## config.mk

```make
export PLATFORM = asap7
export DESIGN_NAME = final_result_buffer_flat
export DESIGN_NICKNAME = d
export VERILOG_FILES = /design/src/rtl/final_result_buffer_if.sv /design/src/rtl/final_result_buffer.sv /design/src/flat_wrapper.sv
export SDC_FILE = /design/constraint.sdc
export NUM_CORES = 1
export LEC_CHECK = 0
export BUFFER_PORTS_ARGS = -buffer_cell BUFx2_ASAP7_75t_R
export CAP_MARGIN = 20
export CORE_ASPECT_RATIO = 1.25
export CORE_MARGIN = 1.5
export CORE_UTILIZATION = 35
export CORNER = TC
export CTS_CLUSTER_SIZE = 10
export DETAILED_ROUTE_END_ITERATION = 6
export GPL_ROUTABILITY_DRIVEN = 0
export PLACE_DENSITY = 0.63
export SLEW_MARGIN = 20
export SYNTH_ARGS = -nofsm -noshare
export SYNTH_HDL_FRONTEND = slang
export SYNTH_SLANG_ARGS = --single-unit
export TNS_END_PERCENT = 50
```

## constraint.sdc

```tcl
# times in ps, capacitances in fF
create_clock -name clk -period 620 [get_ports clk]
set_input_delay 124 -clock clk [delete_from_list [all_inputs] [get_ports clk]]
set_output_delay 124 -clock clk [all_outputs]
set_load 0.5 [all_outputs]
```

## src/rtl/final_result_buffer_if.sv

```systemverilog
// Result-capture bus: datapath results in, FIFO head and status out.
interface final_result_buffer_if #(
   parameter int unsigned DATA_W = 16,
   parameter int unsigned DEPTH  = 4,
   parameter int unsigned OP_W   = 2
);
   localparam int unsigned CNT_W = $clog2(DEPTH + 1);

   logic              i_clr;
   logic              i_done;
   logic [DATA_W-1:0] i_data;
   logic [OP_W-1:0]   i_op;
   logic              i_ready;
   logic              o_valid;
   logic [DATA_W-1:0] o_data;
   logic [OP_W-1:0]   o_op;
   logic [DATA_W-1:0] o_last;
   logic [CNT_W-1:0]  o_count;
   logic              o_full;
   logic              o_overflow;

   // Producer/consumer side driving results and ready.
   modport master (
      output i_clr, i_done, i_data, i_op, i_ready,
      input  o_valid, o_data, o_op, o_last, o_count, o_full, o_overflow
   );

   // Buffer side.
   modport slave (
      input  i_clr, i_done, i_data, i_op, i_ready,
      output o_valid, o_data, o_op, o_last, o_count, o_full, o_overflow
   );
endinterface

```

## src/rtl/final_result_buffer.sv

```systemverilog
// Final result buffer: small FIFO of finished results with tag, last-result
// register and sticky overflow flag for results dropped while full.
module final_result_buffer #(
   parameter int unsigned DATA_W = 16,
   parameter int unsigned DEPTH  = 4,
   parameter int unsigned OP_W   = 2
) (
   input  logic                 clk,
   input  logic                 rst,
   final_result_buffer_if.slave bus
);
   localparam int unsigned PTR_W = (DEPTH > 1) ? $clog2(DEPTH) : 1;
   localparam int unsigned CNT_W = $clog2(DEPTH + 1);

   logic [DATA_W-1:0] r_mem_data [DEPTH];
   logic [OP_W-1:0]   r_mem_op   [DEPTH];
   logic [PTR_W-1:0]  r_wr_ptr;
   logic [PTR_W-1:0]  r_rd_ptr;
   logic [CNT_W-1:0]  r_count;
   logic              r_overflow;
   logic [DATA_W-1:0] r_last;

   logic w_valid;
   logic w_full;
   logic w_pop;
   logic w_push;
   logic w_drop;

   // Handshake decode from registered occupancy only.
   assign w_valid = (r_count != '0);
   assign w_full  = (r_count == CNT_W'(DEPTH));
   assign w_pop   = w_valid && bus.i_ready;
   assign w_push  = bus.i_done && (!w_full || w_pop);
   assign w_drop  = bus.i_done && w_full && !w_pop;

   // Pointers, occupancy, overflow flag and last-result register.
   always_ff @(posedge clk) begin
      if (rst || bus.i_clr) begin
         r_wr_ptr   <= '0;
         r_rd_ptr   <= '0;
         r_count    <= '0;
         r_overflow <= 1'b0;
         r_last     <= '0;
      end else begin
         if (w_push) r_wr_ptr <= r_wr_ptr + PTR_W'(1);
         if (w_pop)  r_rd_ptr <= r_rd_ptr + PTR_W'(1);
         case ({w_push, w_pop})
            2'b10:   r_count <= r_count + CNT_W'(1);
            2'b01:   r_count <= r_count - CNT_W'(1);
            default: r_count <= r_count;
         endcase
         if (w_drop)      r_overflow <= 1'b1;
         if (bus.i_done)  r_last     <= bus.i_data;
      end
   end

   // Entry storage; never reset, masked on the output while empty.
   always_ff @(posedge clk) begin
      if (!rst && !bus.i_clr && w_push) begin
         r_mem_data[r_wr_ptr] <= bus.i_data;
         r_mem_op[r_wr_ptr]   <= bus.i_op;
      end
   end

   assign bus.o_valid    = w_valid;
   assign bus.o_full     = w_full;
   assign bus.o_count    = r_count;
   assign bus.o_overflow = r_overflow;
   assign bus.o_last     = r_last;
   assign bus.o_data     = w_valid ? r_mem_data[r_rd_ptr] : '0;
   assign bus.o_op       = w_valid ? r_mem_op[r_rd_ptr]   : '0;
endmodule

```

## src/flat_wrapper.sv

```systemverilog
// flat-port wrapper written by rule: the top's interface ports become plain ports
module final_result_buffer_flat 
#(
   parameter int unsigned DATA_W = 16,
   parameter int unsigned DEPTH  = 4,
   parameter int unsigned OP_W   = 2
)
  (clk, rst, bus_i_clr, bus_i_done, bus_i_data, bus_i_op, bus_i_ready, bus_o_valid, bus_o_data, bus_o_op, bus_o_last, bus_o_count, bus_o_full, bus_o_overflow);
  final_result_buffer_if #(.DATA_W(DATA_W), .DEPTH(DEPTH), .OP_W(OP_W)) bus_i ();
  input  logic clk;
  input  logic rst;
  input wire logic [$bits(bus_i.i_clr)-1:0] bus_i_clr;
  input wire logic [$bits(bus_i.i_done)-1:0] bus_i_done;
  input wire logic [$bits(bus_i.i_data)-1:0] bus_i_data;
  input wire logic [$bits(bus_i.i_op)-1:0] bus_i_op;
  input wire logic [$bits(bus_i.i_ready)-1:0] bus_i_ready;
  output wire logic [$bits(bus_i.o_valid)-1:0] bus_o_valid;
  output wire logic [$bits(bus_i.o_data)-1:0] bus_o_data;
  output wire logic [$bits(bus_i.o_op)-1:0] bus_o_op;
  output wire logic [$bits(bus_i.o_last)-1:0] bus_o_last;
  output wire logic [$bits(bus_i.o_count)-1:0] bus_o_count;
  output wire logic [$bits(bus_i.o_full)-1:0] bus_o_full;
  output wire logic [$bits(bus_i.o_overflow)-1:0] bus_o_overflow;
  assign bus_i.i_clr = bus_i_clr;
  assign bus_i.i_done = bus_i_done;
  assign bus_i.i_data = bus_i_data;
  assign bus_i.i_op = bus_i_op;
  assign bus_i.i_ready = bus_i_ready;
  assign bus_o_valid = bus_i.o_valid;
  assign bus_o_data = bus_i.o_data;
  assign bus_o_op = bus_i.o_op;
  assign bus_o_last = bus_i.o_last;
  assign bus_o_count = bus_i.o_count;
  assign bus_o_full = bus_i.o_full;
  assign bus_o_overflow = bus_i.o_overflow;
  final_result_buffer #(.DATA_W(DATA_W), .DEPTH(DEPTH), .OP_W(OP_W)) u_core (.clk(clk), .rst(rst), .bus(bus_i));
endmodule
```

==> impl_metrics.toml, run 1 <==
[routing]
vias = 4680
ant_nets = 0
dr.pass1.iters = 4
route.m4.wl_um = 93
wire_per_inst_um = 1.952
drt-initial-drc-count = 108
vias_per_cell = 6.667
m3_length_um = 670
routed_wl_um = 1370
wl_m2_um = 560
drcViolationCount = 0

[timing]
hold_viol = 0
worst_slack_ps = 125.7
drv_slew = 0
finalCritPeriodShare_pct = 79.73
relSlewSlack_pct = 43.88
rsz0062_at_grt = "no"
whs_ps = 54.14
fmax_mhz = 2023
fin_crit_ps = 494.3
fin_tns_setup_ps = 0
fin_skew_ps = 3.894
setup_violations = 0
worst_pin_slew_ps = 179.6

[clock_tree]
clock_path_buffers = 2
clock_latency_ps = 65
cts_root_buf = "BUFx4"
cts_buffers = 9
cts_tree = "built"
cts_hold_buf = 0
clk_pin_slew_worst_paths_ps = 27
cts_sinks = 98
ctsHtreeMaxLevel = 3
cts_setup_buffers = 0
cts_resized = 0

[placed_design]
portBuffers = 62
place_ws_ps = 195.0
hpwlAfterDp_um = 926.6

[floorplan]
dieArea_um2 = 286.1
die_width_um = 15.43
start_util_pct = 35.52
die_y_um = 18.54
pin_count = 63
row_count = 57
core_area_um2 = 190.3

[critical_path]
cp-start-kind = "register"
required_ps = 496
critPathKind = "register to output pin"
critPathSlowestCell = "DFFHQNx1"
crit_chain = "INVx1 > OA211x2 > OA21x2 > BUFx2"
max_stage_delay_ps = 107
crit_path_max_fanout = 19
end_kind = "output pin"
worstPathArrival_ps = 370

[logic_synthesis]
netlist_area_um2 = 67.61
synth.area.top_cells = "DFFHQNx1, OA21x2, OA211x2"
synth.distinct_cells = 22
synth.ff_latch_count = 98
ys_seq_area_share_pct = 42.27
synth_nets = 573
synth_warnings = 1
synthesis.instances = 550
syn_area_per_cell_um2 = 0.1229
yosysTopAreaCell = "DFFHQNx1"
synth_top_area_share_pct = 42.27

[power_and_ir_drop]
power_density_nw_per_um2 = 5903
irDropWorstVdd_v = 0.001864
power.leakage_nw = 66.54

[grt]
grt_max_degree = 73
top_usage_layer = "M2"
gr-usage-all-layers_pct = 5.837
grt_pass1_wl_um = 2193
grt_pass1_vias = 4395
groute.layer.m2.usage_pct = 13.02
grtUsagem3_pct = 12.01
gr-total-overflow = 0
grtUsagem4_pct = 1.476

[cells_and_area]
most-common-layout-cells = "INVx1, DFFHQNx1, AO21x1, OA21x2, BUFx2"
drive_above_1_share_pct = 37.07
nets = 606
nFillCells = 979
multi_input_area_um2 = 30.75
regArea_um2 = 28.59
antennaDiodeCount = 0
utilization_pct = 38.71
syn2layout_area_growth_pct = 8.972

[worst_hold_path]
hold_class = "register to register"

[job]
drv_cap = 0

[status]
status = "completed"
through the flow:
step	instance area, um^2	power (W)	instances
6_report	73.67	0.0004349	702
5_1_grt	73.67	0.0004478	702
4_1_cts	73.67	0.0004365	702
3_5_place_dp	71.75	0.0003267	686
3_3_place_gp	71.75	0.0003258	686
2_1_floorplan	67.61	0.0003153	550
path summary, 6_finish.rpt:
kind	start	to	slack [ps]	cells after the start
setup / recovery	register	bus_o_data[2]	126	4
hold / removal	u_core.bus.o_overflow$_SDFFE_PP0P_	u_core.bus.o_overflow$_SDFFE_PP0P_	54	1
setup reg to reg	u_core.bus.o_count[2]$_SDFFE_PP0P_	u_core.r_mem_data[3][3]$_DFFE_PP_	271	4
hold reg to reg	u_core.bus.o_overflow$_SDFFE_PP0P_	u_core.bus.o_overflow$_SDFFE_PP0P_	54	1
where the power goes:
| group | switching [W] | internal [W] |
|---|---|---|
| clock network | 0.0000625 | 0.0000541 |
| logic | 0.0000346 | 0.0000490 |
| registers | 0.0000133 | 0.000221 |
metal layers:
metal | up-vias | part of all wire, %
M1 | 1877 | -
M6 | 0 | 0
M4 | 43 | 6.8
M7 | - | 0
M2 | 2539 | 41
M3 | 221 | 49
M5 | 0 | 3.3
kinds of logic after synthesis:
logic type      after synthesis  share of synthesized area [%]
flops                        98                          42.27
buf+inv                     140                          12.25
xor+xnor                      3                         0.7117
compound gates              199                          29.72
simple gates                110                          15.05
critical path: cells and delay by family, from the launching register on:
family | cells | cell delay, ps
DFF | 1 | 107
AOI/OAI and AO/OA | 2 | 94
buffers and inverters | 2 | 99
sequential cells by signal (all words and copies together), names as in the netlist, named ones only:
name                   flops
u_core.r_mem_data         64
u_core.bus.o_last         16
u_core.r_mem_op            8
u_core.bus.o_count         3
u_core.r_rd_ptr            2
u_core.r_wr_ptr            2
u_core.bus.o_overflow      1
area by class of cell:
class                      count  area share [%]
timing repair buffer          65           6.570
clock buffer                  13           2.315
clock inverter                 3          0.2969
sequential                    98           38.81
tap                          114           4.512
inverter                      97           5.759
multi-input combinational    312           41.74
synth_stat cells:
library cell  count
OR4x1             2
AOI21x1           3
AND4x1            1
NAND2x2           5
NOR3x1            2
NOR2x1            4
AO21x1           74
XNOR2x2           3
OR3x1             5
OR2x2             3
AND3x1           29
BUFx12f           1
BUFx3             9
OA21x2           66
NAND3x1           1
INVx1            97
NAND2x1          55
AND2x2            3
BUFx2            25
DFFHQNx1         98
BUFx6f            8
OA211x2          56
Power figures use the tool's default switching activity.
==> inputs of run 2 (changes only) <==
- PLACE_DENSITY: 0.63 -> 0.65
- clock period: 620 -> 400 ps (I/O delays scaled with it)
==> run 2 against run 1 <==
Sequential power rose by 55%. Worst setup slack got worse by 110 ps. Clock power rose by 68%. Flip-flop and latch count did not move. Die area did not move. Clock-buffer cell count did not move. Critical path depth did not move. Combinational power rose by 57%. Via count rose by 1.3%. Critical path type unchanged. Cell count rose by 0.85%. Largest power group unchanged. Sequential share of layout area fell by 0.43 points. Global-route usage rose by 0.18 points.
==> impl_metrics.toml, run 2 (synthesis results as in run 1) <==
[critical_path]
reg2reg_depth = 5
r2r-start = "u_core.bus.o_count[2]$_SDFFE_PP0P_"
required_ps = 320
end_kind = "output pin"
worstPathArrival_ps = 307
r2r_end = "u_core.r_mem_data[1][4]$_DFFE_PP_"
crit_path_max_fanout = 72
cp-start-kind = "register"
r2r_setup_slack_ps = 87
critPathKind = "register to output pin"

[floorplan]
pin_count = 63
start_util_pct = 35.52
die_width_um = 15.43
row_count = 57
die_y_um = 18.54
core_area_um2 = 190.3
dieArea_um2 = 286.1

[timing]
relSlewSlack_pct = 54.75
fin_crit_ps = 386.6
fin_tns_setup_ps = 0
fmax_mhz = 2587
hold_viol = 0
rsz0062_at_grt = "no"
drv_slew = 0
fin_skew_ps = 4.543
setup_violations = 0
finalCritPeriodShare_pct = 96.65
worst_pin_slew_ps = 144.8

[clock_tree]
cts_sinks = 98
ctsHtreeMaxLevel = 3
cts_hold_buf = 0
cts_root_buf = "BUFx4"
cts_tree = "built"
cts_setup_buffers = 0
cts_buffers = 9
clock_path_buffers = 2
clk_pin_slew_worst_paths_ps = 31
clock_latency_ps = 66
cts_resized = 0

[power_and_ir_drop]
power_density_nw_per_um2 = 9276
p_total_w = 0.0006911
power.leakage_nw = 68.07
irDropWorstVdd_v = 0.002438

[placed_design]
hpwlAfterDp_um = 955.2
portBuffers = 62
post_dp_cell_area_um2 = 72.33
place_inst = 692

[status]
status = "completed"

[routing]
route.m4.wl_um = 104
drt-initial-drc-count = 93
routed_wl_um = 1421
wire_per_inst_um = 2.007
ant_nets = 0
m3_length_um = 701
drcViolationCount = 0
dr.pass1.iters = 4
vias_per_cell = 6.695
wl_m2_um = 566
vias = 4740

[grt]
gr-usage-all-layers_pct = 6.020
grt_pass1_vias = 4360
gr-total-overflow = 0
grt_pass1_wl_um = 2241
grt_max_degree = 73

[cells_and_area]
nFillCells = 981
multi_input_area_um2 = 30.75
utilization_pct = 39.15
finalNonFillerCells = 708
drive_above_1_share_pct = 37.71
largest_reg_flops = 64
antennaDiodeCount = 0
most-common-layout-cells = "INVx1, DFFHQNx1, AO21x1, OA21x2, BUFx2"
syn2layout_area_growth_pct = 10.20
top_register = "u_core.r_mem_data"
nets = 612
fin_area_um2 = 74.50
regArea_um2 = 28.59

[job]
drv_cap = 0

[worst_hold_path]
whs_endpoint = "u_core.r_mem_data[3][15]$_DFFE_PP_"
hp-start = "bus_i_data[15]"
hold_class = "input pin to register"
hold_path_depth = 2
-- run 2: area by class of cell --
type / instances / share of cell area [%]
multi-input cells: 312 / 41.27
flip-flops and latches: 98 / 38.38
repair buffers: 71 / 7.280
inverters: 97 / 5.695
well taps: 114 / 4.462
clock buffers: 13 / 2.524
clock inverters: 3 / 0.3914
-- run 2: power by group --
part,internal [W],leakage (nW),switching [W],total (W)
Sequential,0.000343,22.1,0.0000208,0.000364
Clock,0.0000953,2.90,0.000101,0.000196
Combinational,0.0000767,43.1,0.0000542,0.000131
-- run 2: worst max path at each step --
stage / startpoint / endpoint / slack [ps] / cells past startpoint
detailed placement: bus_i_ready / u_core.r_mem_data[1][2]$_DFFE_PP_ / 76 / 6
finish: register / bus_o_data[2] / 13 / 4
global route: register / bus_o_data[1] / 9 / 5
floorplan: register / bus_o_data[10] / 129 / 4
global placement: bus_i_ready / u_core.r_mem_op[3][0]$_DFFE_PP_ / 79 / 6
CTS: register / bus_o_op[0] / 27 / 5
-- run 2: through the flow --
stage                     hold WS (ps)  setup WS [ps]
after detailed placement         54.37          76.27
after global placement           54.61          79.10
after floorplan                  51.60          128.9
after CTS                        36.30          26.72
final                            38.31          13.40
after global routing             34.11          8.551
-- run 2: per-layer routing --
layer,share of wire (%),track usage (%)
M3,49,12.29
M5,3.3,1.850
M7,0,0
M6,0,0
M4,7.3,1.747
M2,40,13.35
-- run 2: worst max-delay path, stage by stage (launching register included) --
cell and delay (ps):
DFFHQNx2 64, BUFx6f 38, OA211x2 63, OA21x2 26
BUFx2 18
